`src/rtl/mult_div_unit.sv`:
```
`default_nettype none
// ============================================================================
// Module   : mult_div_unit
// Brief    : Iterative 32-bit signed multiply / restoring divide, 32-cycle op.
// Revision : 1.0
// ============================================================================
module mult_div_unit (
    input  logic        clk,
    input  logic        reset,
    input  logic        start,
    input  logic        DivOrM,
    input  logic [31:0] a,
    input  logic [31:0] b,
    output logic [31:0] hi,
    output logic [31:0] lo,
    output logic        busy,
    output logic        done,
    output logic        DivZero
);

    localparam logic [5:0] c_LAST_ITER = 6'd31;

    typedef enum logic [1:0] {
        IDLE = 2'd0,
        CALC = 2'd1,
        DONE = 2'd2,
        ZERO = 2'd3
    } state_t;

    state_t      state_q;
    logic [5:0]  iter_q;
    logic        op_div_q;
    logic        neg_res_q;
    logic        neg_rem_q;
    logic [31:0] opnd_q;
    logic [63:0] acc_q;
    logic [31:0] hi_q;
    logic [31:0] lo_q;
    logic        busy_q;
    logic        done_q;
    logic        divzero_q;

    logic [31:0] abs_a_d;
    logic [31:0] abs_b_d;
    logic [32:0] add_sum_d;
    logic [32:0] rem_shift_d;
    logic [32:0] rem_sub_d;
    logic        rem_ge_d;
    logic [63:0] acc_d;
    logic [63:0] prod_d;
    logic [31:0] quo_d;
    logic [31:0] rem_d;
    logic [31:0] hi_d;
    logic [31:0] lo_d;

    // acc_q holds {partial product, multiplier} or {remainder, dividend/quotient};
    // both shift one bit per iteration so a single register serves either op.
    always_comb begin
        abs_a_d     = a[31] ? (~a + 32'd1) : a;
        abs_b_d     = b[31] ? (~b + 32'd1) : b;
        add_sum_d   = {1'b0, acc_q[63:32]} + (acc_q[0] ? {1'b0, opnd_q} : 33'd0);
        rem_shift_d = {acc_q[63:32], acc_q[31]};
        rem_sub_d   = rem_shift_d - {1'b0, opnd_q};
        rem_ge_d    = ~rem_sub_d[32];
        if (op_div_q) begin
            acc_d = {(rem_ge_d ? rem_sub_d[31:0] : rem_shift_d[31:0]),
                     acc_q[30:0], rem_ge_d};
        end else begin
            acc_d = {add_sum_d, acc_q[31:1]};
        end
        prod_d = neg_res_q ? (~acc_d + 64'd1) : acc_d;
        quo_d  = neg_res_q ? (~acc_d[31:0] + 32'd1) : acc_d[31:0];
        rem_d  = neg_rem_q ? (~acc_d[63:32] + 32'd1) : acc_d[63:32];
        hi_d   = op_div_q ? rem_d : prod_d[63:32];
        lo_d   = op_div_q ? quo_d : prod_d[31:0];
    end

    always_ff @(posedge clk) begin
        if (!reset) begin
            state_q   <= IDLE;
            iter_q    <= 6'd0;
            op_div_q  <= 1'b0;
            neg_res_q <= 1'b0;
            neg_rem_q <= 1'b0;
            opnd_q    <= 32'd0;
            acc_q     <= 64'd0;
            hi_q      <= 32'd0;
            lo_q      <= 32'd0;
            busy_q    <= 1'b0;
            done_q    <= 1'b0;
            divzero_q <= 1'b0;
        end else begin
            case (state_q)
                IDLE: begin
                    done_q    <= 1'b0;
                    divzero_q <= 1'b0;
                    if (start) begin
                        iter_q <= 6'd0;
                        busy_q <= 1'b1;
                        if (DivOrM && (b == 32'd0)) begin
                            state_q   <= ZERO;
                            divzero_q <= 1'b1;
                        end else begin
                            state_q   <= CALC;
                            op_div_q  <= DivOrM;
                            neg_res_q <= a[31] ^ b[31];
                            neg_rem_q <= a[31];
                            opnd_q    <= DivOrM ? abs_b_d : abs_a_d;
                            acc_q     <= {32'd0, (DivOrM ? abs_a_d : abs_b_d)};
                        end
                    end
                end
                CALC: begin
                    acc_q  <= acc_d;
                    iter_q <= iter_q + 6'd1;
                    if (iter_q == c_LAST_ITER) begin
                        hi_q    <= hi_d;
                        lo_q    <= lo_d;
                        done_q  <= 1'b1;
                        state_q <= DONE;
                    end
                end
                DONE: begin
                    done_q  <= 1'b0;
                    busy_q  <= 1'b0;
                    state_q <= IDLE;
                end
                ZERO: begin
                    divzero_q <= 1'b0;
                    busy_q    <= 1'b0;
                    state_q   <= IDLE;
                end
                default: begin
                    busy_q  <= 1'b0;
                    state_q <= IDLE;
                end
            endcase
        end
    end

    assign hi      = hi_q;
    assign lo      = lo_q;
    assign busy    = busy_q;
    assign done    = done_q;
    assign DivZero = divzero_q;

endmodule
`default_nettype wire

```
`config.mk`:
```
export PLATFORM = asap7
export DESIGN_NAME = mult_div_unit
export DESIGN_NICKNAME = d
export VERILOG_FILES = /design/src/rtl/mult_div_unit.sv
export SDC_FILE = /design/constraint.sdc
export NUM_CORES = 1
export LEC_CHECK = 0
export BUFFER_PORTS_ARGS = -buffer_cell BUFx2_ASAP7_75t_R
export CAP_MARGIN = 20
export CORE_AREA = 1.2 1.2 23.3 23.5
export CORNER = TC
export CTS_CLUSTER_SIZE = 25
export DETAILED_ROUTE_END_ITERATION = 7
export DIE_AREA = 0 0 24.5 24.7
export HOLD_SLACK_MARGIN = 10.0
export PLACE_DENSITY = 0.87
export RECOVER_POWER = 50
export SETUP_SLACK_MARGIN = 15.0
export SLEW_MARGIN = 20
export SYNTH_ARGS = -nofsm -noshare
export SYNTH_HDL_FRONTEND = slang
export SYNTH_SLANG_ARGS = --single-unit
```
`constraint.sdc`:
```
# times in ps, capacitances in fF
create_clock -name clk -period 870 [get_ports clk]
set_clock_uncertainty 5 [all_clocks]
set_input_delay 0 -clock clk [delete_from_list [all_inputs] [get_ports clk]]
set_output_delay 0 -clock clk [all_outputs]
set_load 5 [all_outputs]
```
==> out/qor.csv, run 1 <==
stage;metric;value;unit
outcome;status;complete, but fails checks;
outcome;violations;max-slew violations;
global_route;grt_pass1_wl;11.4;mm
cts;clk_pin_slew;17;ps
place;place_area;278;um2
worst_setup_path;path_buf_inv;3;
floorplan;coreArea;488;um2
power_and_ir_drop;powerDensity;3310;mW/mm2
floorplan;initial_core_util;56.2;%
routing;firstDrtPassIters;5;
floorplan;fp.dieW;24.5;um
global_route;grt_use_total;14.7;%
routing;vias_per_cell;8.88;
timing;slew_headroom;-15.3;%
routing;drt_wl_total;7.63;mm
place;place_ws;130;ps
worst_setup_path;cp-start-kind;register;
cells_and_area;layout.nets;2611;
floorplan;dieArea;605;um2
cts;cts.repair.resized;0;
cells_and_area;utilization;62.0;%
synthesis;synth_flop_cell;DFFHQNx1;
cts;clock-sinks;174;
timing;final.min_clock_period;812;ps
worst_setup_path;crit_path_max_incr_delay;105;ps
worst_setup_path;crit_path_end_kind;register;
worst_setup_path;cp_top_family;compound AO/OA/AOI/OAI gates;
routing;routedWlPerCell;2.81;um
place;place.gp.congestion;0.638;
cells_and_area;design_area;302;um2
synthesis;netlist_instances;2343;
synthesis;synthArstFlopShare;0;%
timing;rsz0062_at_grt;no;
timing;final-max-slew-violation-count;79;
cts;clockRootBuffer;BUFx8;
power_and_ir_drop;p_leak;287;nW
cells_and_area;drive_above_1_share;48.8;%
worst_setup_path;cp_max_fo;58;
routing;drc_errors;0;
worst_setup_path;path_class;reg -> reg;
cts;cts_tree;built;
cells_and_area;antennaDiodeCount;0;
routing;final_antenna_net_count;0;
run;maxCapViolCount;0;
place;dp_hpwl;5.38;mm
synthesis;syn_avg_cell_area;0.117;um2
cts;clk_latency;85;ps
timing;fin_ws;58.5;ps
timing;hold_viol_final;0;
hold_path;hp-class;in -> reg;
synthesis;synth_commonest_cells;AND2x2, AO21x1, XNOR2x2, BUFx2, DFFHQNx1;
floorplan;rows;82;
cts;cts_made_buffers;17;
floorplan;io_pins;135;
cells_and_area;multi_input_area;202;um2
routing;vias;24100;
synthesis;yosysMostFrequentCell;AND2x2;
cells_and_area;syn2layout_area_growth;10.3;%
worst_setup_path;worstPathCellList;BUFx2, INVx1, BUFx3, AO21x1, OA211x2, AOI211x1, OA31x2, OA21x2, XNOR2x2, NAND2x1, OA31x2, AND5x1, AND4x1, AND5x1, OA21x2, XNOR2x2, AOI21x1;
synthesis;synth.top_cell.area_share;18.5;%
worst_setup_path;arrival;871;ps
synthesis;yosysSeqAreaShare;18.5;%
synthesis;syn_area;274;um2
cts;clock_path_buffers;2;
timing;tightest_slew;369;ps
global_route;grt_max_degree;85;
timing;timing.setup.tns;0;ps
floorplan;fp.dieH;24.7;um
cells_and_area;fillCellCount;2069;
cts;h-tree-depth;4;
synthesis;yosys.area.top_type;DFFHQNx1;
global_route;grt_pass1_vias;21100;
place;portBuffers;134;
synthesis;ys_seq_elements;174;
timing;final.period_utilization;93.3;%
routing;drt_iter0_drc;779;
worst_setup_path;slowest_stage;BUFx2;
synthesis;ys_warn_count;1;
power_and_ir_drop;peakVddDrop;0.00370;V
synthesis;ys_types;41;
cells_and_area;seqCellArea;50.8;um2
timing;setup_violations;0;
worst_setup_path;cp.required;930;ps
synthesis;yosys-top-cells-area;DFFHQNx1, XNOR2x2, AND2x2;
global_route;grt-ovfl-total;0;
synthesis;synth_fp_nets;2413;
timing;timing.fmax;1.23;GHz
-- final timing paths --
check                              start         end  slack, ps  cells after the start
worst min-delay path               b[20]  opnd_q[20]         13                      6
worst max register to register  acc_q[0]      hi[27]         58                     17
worst min register to register    hi[14]      hi[14]         56                      1
worst max-delay path            acc_q[0]      hi[27]         58                     17
-- where the power goes --
group | leakage (nW) | switching, mW | total [mW] | internal [mW]
logic | 236 | 0.215 | 0.426 | 0.211
registers | 38.7 | 0.0235 | 0.277 | 0.254
clock network | 12.4 | 0.130 | 0.298 | 0.168
-- layout make-up --
cell class                 count  area share, %
tap                          164           1.58
inverter                     164           2.38
clock buffer                  20           2.08
multi-input combinational   1814           66.8
sequential                   174           16.8
clock inverter                12           1.04
timing repair buffer         370           9.28
-- sequential cells by signal, summed over array words and instances, names as in the netlist --
name and count:
acc_q 64, hi 32, lo 32, opnd_q 32, iter_q 6, state_q 2, DivZero 1, busy 1
done 1, neg_rem_q 1, neg_res_q 1, op_div_q 1
-- through the flow --
stage	cells	hold slack (ps)	power, mW
final	2718	13.3	1.00
after global routing	2718	14.3	1.02
after CTS	2714	10.8	0.987
after detailed placement	2481	39.2	0.676
after global placement	2481	38.2	0.672
after floorplan	2343	17.4	0.630
-- per-layer routing --
metal	track usage, %	routed length, um	vias to the layer above
M1	-	-	8669
M2	32.5	2310	12700
M3	30.5	3790	2475
M4	4.08	1210	306
M5	3.80	302	12
M6	0.0828	11	4
M7	0.0460	3	-
-- placed cells by master, fill, tap and decap left out, types with 40 or more instances in the layout --
master / n
NAND2x1: 160
NOR2x1: 103
DFFHQNx1: 172
INVx1: 162
XOR2x2: 60
OAI22x1: 45
XNOR2x2: 187
OR2x2: 41
AO21x1: 187
BUFx2: 342
OR3x1: 93
OA21x2: 118
AND2x2: 228
OA211x2: 118
AND3x1: 108
AOI21x1: 40
-- worst reg2reg max path: cells and delay by family (launching register included) --
kind / cells / stage delay [ps]
xor+xnor: 2 / 72
simple gates: 4 / 150
flops: 1 / 73
buf+inv: 3 / 224
compound gates: 8 / 272
-- cells by family after synthesis --
family | count (synthesis) | synth area share [%]
compound gates | 694 | 29.9
fa+ha+maj | 32 | 1.59
buf+inv | 355 | 7.73
simple gates | 841 | 27.8
flops | 174 | 18.5
xor+xnor | 247 | 14.5
-- repair_timing --
action,4_1_cts,5_1_grt
setup buffers,0,0
hold endpoints to repair,93,0
endpoints found under the setup margin,0,0
hold buffers,201,0
Note: power is estimated with default switching activity, not from simulation.
==> run 2, diff against run 1 <==
--- a/config.mk
+++ b/config.mk
@@ -6,12 +6,11 @@
 export NUM_CORES = 1
 export LEC_CHECK = 0
 export BUFFER_PORTS_ARGS = -buffer_cell BUFx2_ASAP7_75t_R
-export CAP_MARGIN = 20
-export CORE_AREA = 1.2 1.2 23.3 23.5
+export CORE_AREA = 1 1 23.1 23.3
 export CORNER = TC
 export CTS_CLUSTER_SIZE = 25
 export DETAILED_ROUTE_END_ITERATION = 7
-export DIE_AREA = 0 0 24.5 24.7
+export DIE_AREA = 0 0 24.1 24.3
 export HOLD_SLACK_MARGIN = 10.0
 export PLACE_DENSITY = 0.87
 export RECOVER_POWER = 50
==> out/qor.csv, run 2 (same netlist as run 1, synthesis figures left out) <==
stage;metric;value;unit;change
outcome;status;completed;;was complete, but fails checks
floorplan;coreArea;488;um2;unchanged
cells_and_area;multi_input_area;202;um2;about the same
place;portBuffers;134;;unchanged
timing;final-max-slew-violation-count;0;;was 79
timing;final.period_utilization;88.6;%;was 93.3%
cells_and_area;largest_register_ffs;64;;unchanged
cts;cts_tree;built;;unchanged
hold_path;hold_depth;5;;was 6
floorplan;rows;82;;unchanged
routing;dr_wl_m3;3.77;mm;was 3.79 mm
cells_and_area;drive_above_1_share;48.8;%;about the same
timing;holdWs;13.0;ps;was 13.3 ps
routing;drc_errors;0;;unchanged
routing;wl_m2;2.32;mm;was 2.31 mm
worst_setup_path;cp_max_fo;40;;was 58
worst_setup_path;crit_end;acc_q[29];;was hi[27]
routing;routedWlPerCell;2.81;um;about the same
cts;h-tree-depth;4;;unchanged
cells_and_area;layout.nets;2610;;was 2611
global_route;grt_pass1_vias;21400;;was 21100
routing;drt_wl_total;7.62;mm;was 7.63 mm
cells_and_area;design_area;302;um2;about the same
power_and_ir_drop;powerDensity;3330;mW/mm2;was 3310 mW/mm2
power_and_ir_drop;p_total;1.01;mW;was 1.00 mW
routing;vias;24400;;was 24100
cells_and_area;utilization;62.0;%;about the same
worst_setup_path;rr_worst_depth;15;;was 17
worst_setup_path;r2r_start;opnd_q[11];;was acc_q[0]
routing;final_antenna_net_count;0;;unchanged
global_route;grt_use_total;15.1;%;was 14.7%
timing;slew_headroom;22.4;%;was -15.3%
floorplan;initial_core_util;56.2;%;unchanged
worst_setup_path;r2r_end;hi[27];;unchanged
timing;timing.fmax;1.30;GHz;was 1.23 GHz
power_and_ir_drop;peakVddDrop;0.00349;V;was 0.00370 V
place;place.gp.congestion;0.640;;was 0.638
worst_setup_path;arrival;839;ps;was 871 ps
cells_and_area;fillCellCount;2078;;was 2069
routing;vias_per_cell;8.97;;was 8.88
worst_setup_path;cp-start-kind;input pin;;was register
power_and_ir_drop;p_leak;288;nW;was 287 nW
cts;cts_made_buffers;17;;unchanged
floorplan;io_pins;135;;unchanged
floorplan;fp.dieW;24.1;um;was 24.5 um
floorplan;fp.dieH;24.3;um;was 24.7 um
cells_and_area;top_register;acc_q;;unchanged
worst_setup_path;crit_start;b[3];;was acc_q[0]
place;place_area;278;um2;about the same
worst_setup_path;rrSetupSlack;111;ps;was 58 ps
timing;final.min_clock_period;771;ps;was 812 ps
run;maxCapViolCount;0;;unchanged
worst_setup_path;crit_path_end_kind;register;;unchanged
timing;hold_viol_final;0;;unchanged
floorplan;dieArea;586;um2;was 605 um2
cells_and_area;antennaDiodeCount;0;;unchanged
timing;setup_violations;0;;unchanged
global_route;grt_pass1_wl;11.4;mm;about the same
cts;clock-sinks;174;;unchanged
global_route;grt_max_degree;89;;was 85
routing;top_layer_used;M7;;unchanged
worst_setup_path;cp.required;939;ps;was 930 ps
routing;firstDrtPassIters;6;;was 5
cts;clockRootBuffer;BUFx8;;unchanged
cts;cts.repair.resized;0;;unchanged
cells_and_area;final_common_cell;BUFx2;;unchanged
cts;clk_latency;86;ps;was 85 ps
hold_path;hp-class;in -> reg;;unchanged
worst_setup_path;path_class;in -> reg;;was reg -> reg
routing;drt_iter0_drc;842;;was 779
place;dp_hpwl;5.32;mm;was 5.38 mm
timing;rsz0062_at_grt;no;;unchanged
cells_and_area;layout_common_cells;BUFx2, AND2x2, XNOR2x2, AO21x1, DFFHQNx1;;unchanged
cts;clock_path_buffers;2;;unchanged
timing;tightest_slew;248;ps;was 369 ps
routing;wl_m4;1.22;mm;was 1.21 mm
timing;timing.setup.tns;0;ps;unchanged
global_route;grt-ovfl-total;0;;unchanged
cells_and_area;seqCellArea;50.8;um2;unchanged
cts;clk_pin_slew;16;ps;was 17 ps
cells_and_area;syn2layout_area_growth;10.3;%;about the same
## run 2: final cells by class
| cell class | count | share of cell area, % |
|---|---|---|
| flip-flops and latches | 174 | 16.8 |
| clock inverters | 9 | 0.651 |
| multi-input cells | 1814 | 66.9 |
| repair buffers | 369 | 9.37 |
| well taps | 164 | 1.58 |
| clock buffers | 23 | 2.35 |
| inverters | 164 | 2.38 |
## run 2: routing by layer
| layer | vias up | global-route usage, % |
|---|---|---|
| M7 | - | 0.0478 |
| M6 | 2 | 0 |
| M5 | 14 | 3.75 |
| M4 | 302 | 4.83 |
| M3 | 2569 | 31.6 |
| M2 | 12800 | 32.8 |
| M1 | 8667 | - |
## run 2: stage by stage
| step | instances | setup slack (ps) |
|---|---|---|
| 2_1_floorplan | 2343 | 28.1 |
| 3_3_place_gp | 2480 | 137 |
| 3_5_place_dp | 2482 | 126 |
| 4_1_cts | 2714 | 121 |
| 5_1_grt | 2717 | 96.3 |
| 6_report | 2717 | 99.4 |
## run 2: repair_timing
action / CTS / global route
hold endpoints to repair: 109 / 0
setup buffers: 0 / 0
hold buffers: 200 / 0
## run 2: worst max-delay path, stage by stage
cell and delay (ps):
BUFx2 16, BUFx2 22, OR5x1 61, OR4x1 51, OR3x1 41, OR3x1 47, OR4x1 58, OR3x1 45
OR4x1 48, OR3x1 38, OR3x1 44, OR4x1 87, AND2x2 44, BUFx2 66, NAND2x1 68, OA21x2 36
BUFx2 20, NOR2x1 9, BUFx2 27
## run 2: how the worst min path moves through the flow
| stage | startpoint | to | slack, ps |
|---|---|---|---|
| final | a[16] | acc_q[16] | 13 |
| after global placement | start | busy | 37 |
| after detailed placement | start | busy | 38 |
| after global routing | a[16] | acc_q[16] | 12 |
| after CTS | DivOrM | acc_q[13] | 10 |
| after floorplan | start | busy | 17 |
## run 2: power by group
group          total, mW  switching, mW  internal, mW
Sequential         0.277         0.0228         0.254
Clock              0.303          0.119         0.184
Combinational      0.428          0.216         0.211
==> run 3, diff against run 2 <==
--- a/config.mk
+++ b/config.mk
@@ -8,6 +8,7 @@
 export BUFFER_PORTS_ARGS = -buffer_cell BUFx2_ASAP7_75t_R
 export CORE_AREA = 1 1 23.1 23.3
 export CORNER = TC
+export CTS_BUF_LIST = BUFx4_ASAP7_75t_R BUFx8_ASAP7_75t_R
 export CTS_CLUSTER_SIZE = 25
 export DETAILED_ROUTE_END_ITERATION = 7
 export DIE_AREA = 0 0 24.1 24.3
==> out/qor.csv, run 3 (same netlist as run 1, synthesis figures left out) <==
stage;metric;value;unit;change
outcome;status;completed;;unchanged
global_route;grt_max_degree;89;;unchanged
cells_and_area;layout.nets;2542;;was 2610
power_and_ir_drop;p_leak;276;nW;was 288 nW
routing;routedWlPerCell;2.76;um;was 2.81 um
hold_path;hp-class;in -> reg;;unchanged
global_route;grt_pass1_vias;20700;;was 21400
routing;firstDrtPassIters;4;;was 6
floorplan;initial_core_util;56.2;%;unchanged
worst_setup_path;cp_top_family;simple AND/OR/NAND/NOR gates;;unchanged
place;place.gp.congestion;0.640;;unchanged
worst_setup_path;rr_worst_depth;15;;unchanged
worst_setup_path;crit_start;b[3];;unchanged
routing;drt_iter0_drc;826;;was 842
global_route;use_m4;4.90;%;was 4.83%
timing;setup_violations;0;;unchanged
global_route;grtUsagem2;32.3;%;was 32.8%
worst_setup_path;r2r_end;hi[27];;unchanged
global_route;top_usage_layer;M2;;unchanged
place;dp_hpwl;5.32;mm;unchanged
place;portBuffers;134;;unchanged
power_and_ir_drop;peakVddDrop;0.00328;V;was 0.00349 V
worst_setup_path;worstPathCellList;BUFx2, BUFx2, OR5x1, OR4x1, OR3x1, OR3x1, OR4x1, OR3x1, OR4x1, OR3x1, OR3x1, OR4x1, AND2x2, BUFx2, NAND2x1, OA21x2, BUFx2, NOR2x1, BUFx2;;unchanged
cts;cts.repair.resized;0;;unchanged
routing;vias_per_cell;8.85;;was 8.97
timing;tightest_slew;245;ps;was 248 ps
timing;final.min_clock_period;769;ps;was 771 ps
cells_and_area;syn2layout_area_growth;7.08;%;was 10.3%
floorplan;rows;82;;unchanged
floorplan;io_pins;135;;unchanged
cts;clockRootBuffer;BUFx8;;unchanged
place;dp.cells;2482;;unchanged
timing;slew_headroom;23.4;%;was 22.4%
global_route;grt_pass1_wl;11.0;mm;was 11.4 mm
cts;clk_pin_slew;21;ps;was 16 ps
worst_setup_path;path_buf_inv;5;;unchanged
cts;cts_tree;built;;unchanged
timing;final.period_utilization;88.4;%;was 88.6%
cells_and_area;instances_no_fill;2649;;was 2717
global_route;grt-ovfl-total;0;;unchanged
cells_and_area;antennaDiodeCount;0;;unchanged
floorplan;coreArea;488;um2;unchanged
cts;clock_path_buffers;2;;unchanged
worst_setup_path;cp.required;931;ps;was 939 ps
routing;final_antenna_net_count;0;;unchanged
cts;clock-sinks;174;;unchanged
floorplan;dieArea;586;um2;unchanged
floorplan;fp.dieH;24.3;um;unchanged
worst_setup_path;cp_num_cells;19;;unchanged
worst_setup_path;arrival;830;ps;was 839 ps
cts;h-tree-depth;4;;unchanged
power_and_ir_drop;powerDensity;2980;mW/mm2;was 3330 mW/mm2
worst_setup_path;cp_max_fo;40;;unchanged
timing;hold_viol_final;0;;unchanged
cells_and_area;utilization;60.2;%;was 62.0%
cells_and_area;design_area;293;um2;was 302 um2
cells_and_area;final_common_cell;BUFx2;;unchanged
global_route;grt_use_total;14.6;%;was 15.1%
timing;timing.fmax;1.30;GHz;about the same
timing;final-max-slew-violation-count;0;;unchanged
cells_and_area;drive_above_1_share;47.4;%;was 48.8%
worst_setup_path;slowest_stage;OR4x1;;unchanged
routing;drt_wl_total;7.30;mm;was 7.62 mm
routing;drc_errors;0;;unchanged
cells_and_area;top_register;acc_q;;unchanged
global_route;grtUsagem3;30.1;%;was 31.6%
run;maxCapViolCount;0;;unchanged
timing;timing.setup.tns;0;ps;unchanged
cells_and_area;largest_register_ffs;64;;unchanged
worst_setup_path;crit_path_end_kind;register;;unchanged
floorplan;fp.dieW;24.1;um;unchanged
place;place_ws;126;ps;unchanged
worst_setup_path;crit_end;acc_q[29];;unchanged
worst_setup_path;rrSetupSlack;111;ps;about the same
cts;cts_made_buffers;17;;unchanged
routing;vias;23500;;was 24400
power_and_ir_drop;p_total;876;uW;was 1.01 mW
timing;holdWs;12.3;ps;was 13.0 ps
cells_and_area;layout_common_cells;BUFx2, AND2x2, XNOR2x2, AO21x1, DFFHQNx1;;unchanged
worst_setup_path;cp-start-kind;input pin;;unchanged
timing;fin_ws;101;ps;was 99.4 ps
worst_setup_path;path_class;in -> reg;;unchanged
place;place_area;278;um2;unchanged
cts;clk_latency;72;ps;was 86 ps
timing;rsz0062_at_grt;no;;unchanged
worst_setup_path;r2r_start;opnd_q[11];;unchanged
worst_setup_path;crit_path_max_incr_delay;86;ps;was 87 ps
[run 3: metal layers]
| layer | share of wire (%) | wire, um | up-vias |
|---|---|---|---|
| M1 | - | - | 8531 |
| M2 | 31 | 2290 | 12300 |
| M3 | 49 | 3570 | 2334 |
| M4 | 16 | 1140 | 251 |
| M5 | 3.8 | 281 | 9 |
| M6 | 0.15 | 11 | 0 |
| M7 | 0 | 0 | - |
[run 3: worst min-delay path by stage]
stage / from / endpoint / slack [ps] / cells past startpoint
after floorplan: start / busy / 17 / 2
after global placement: start / busy / 37 / 3
after detailed placement: start / busy / 38 / 3
after CTS: a[30] / acc_q[30] / 10 / 6
after global routing: b[4] / acc_q[4] / 12 / 6
final: a[15] / opnd_q[15] / 12 / 4
[run 3: where the power goes]
part | internal, mW | switching, mW | leakage, nW
registers | 0.252 | 0.0225 | 38.7
clock network | 0.0789 | 0.105 | 6.14
logic | 0.206 | 0.212 | 231
total | 0.536 | 0.339 | 276
[run 3: layout make-up]
cell class	instances	area, um2
Fill cell	2166	194
Multi-Input combinational cell	1814	202
Tap cell	164	4.78
Timing Repair Buffer	301	23.1
Clock buffer	18	3.08
Clock inverter	14	2.35
Sequential cell	174	50.8
Inverter	164	7.20
[run 3: worst register-to-register path: stages, from the launching register on]
cell and delay, ps:
DFFHQNx1 96, XNOR2x2 57, AND2x2 31, AO32x1 48
OR3x1 40, AOI21x1 28, OA21x2 58, XNOR2x2 77
OR4x1 55, NAND3x1 38, AND5x1 58, AND4x1 43
AND5x1 44, OA21x2 23, XNOR2x2 35, AOI21x1 12
[run 3: what timing repair did]
item                                   in CTS  in global routing
hold buffers                              132                  1
setup endpoints to repair                   0                  0
endpoints found under the hold margin      75                  1
setup buffers                               0                  0
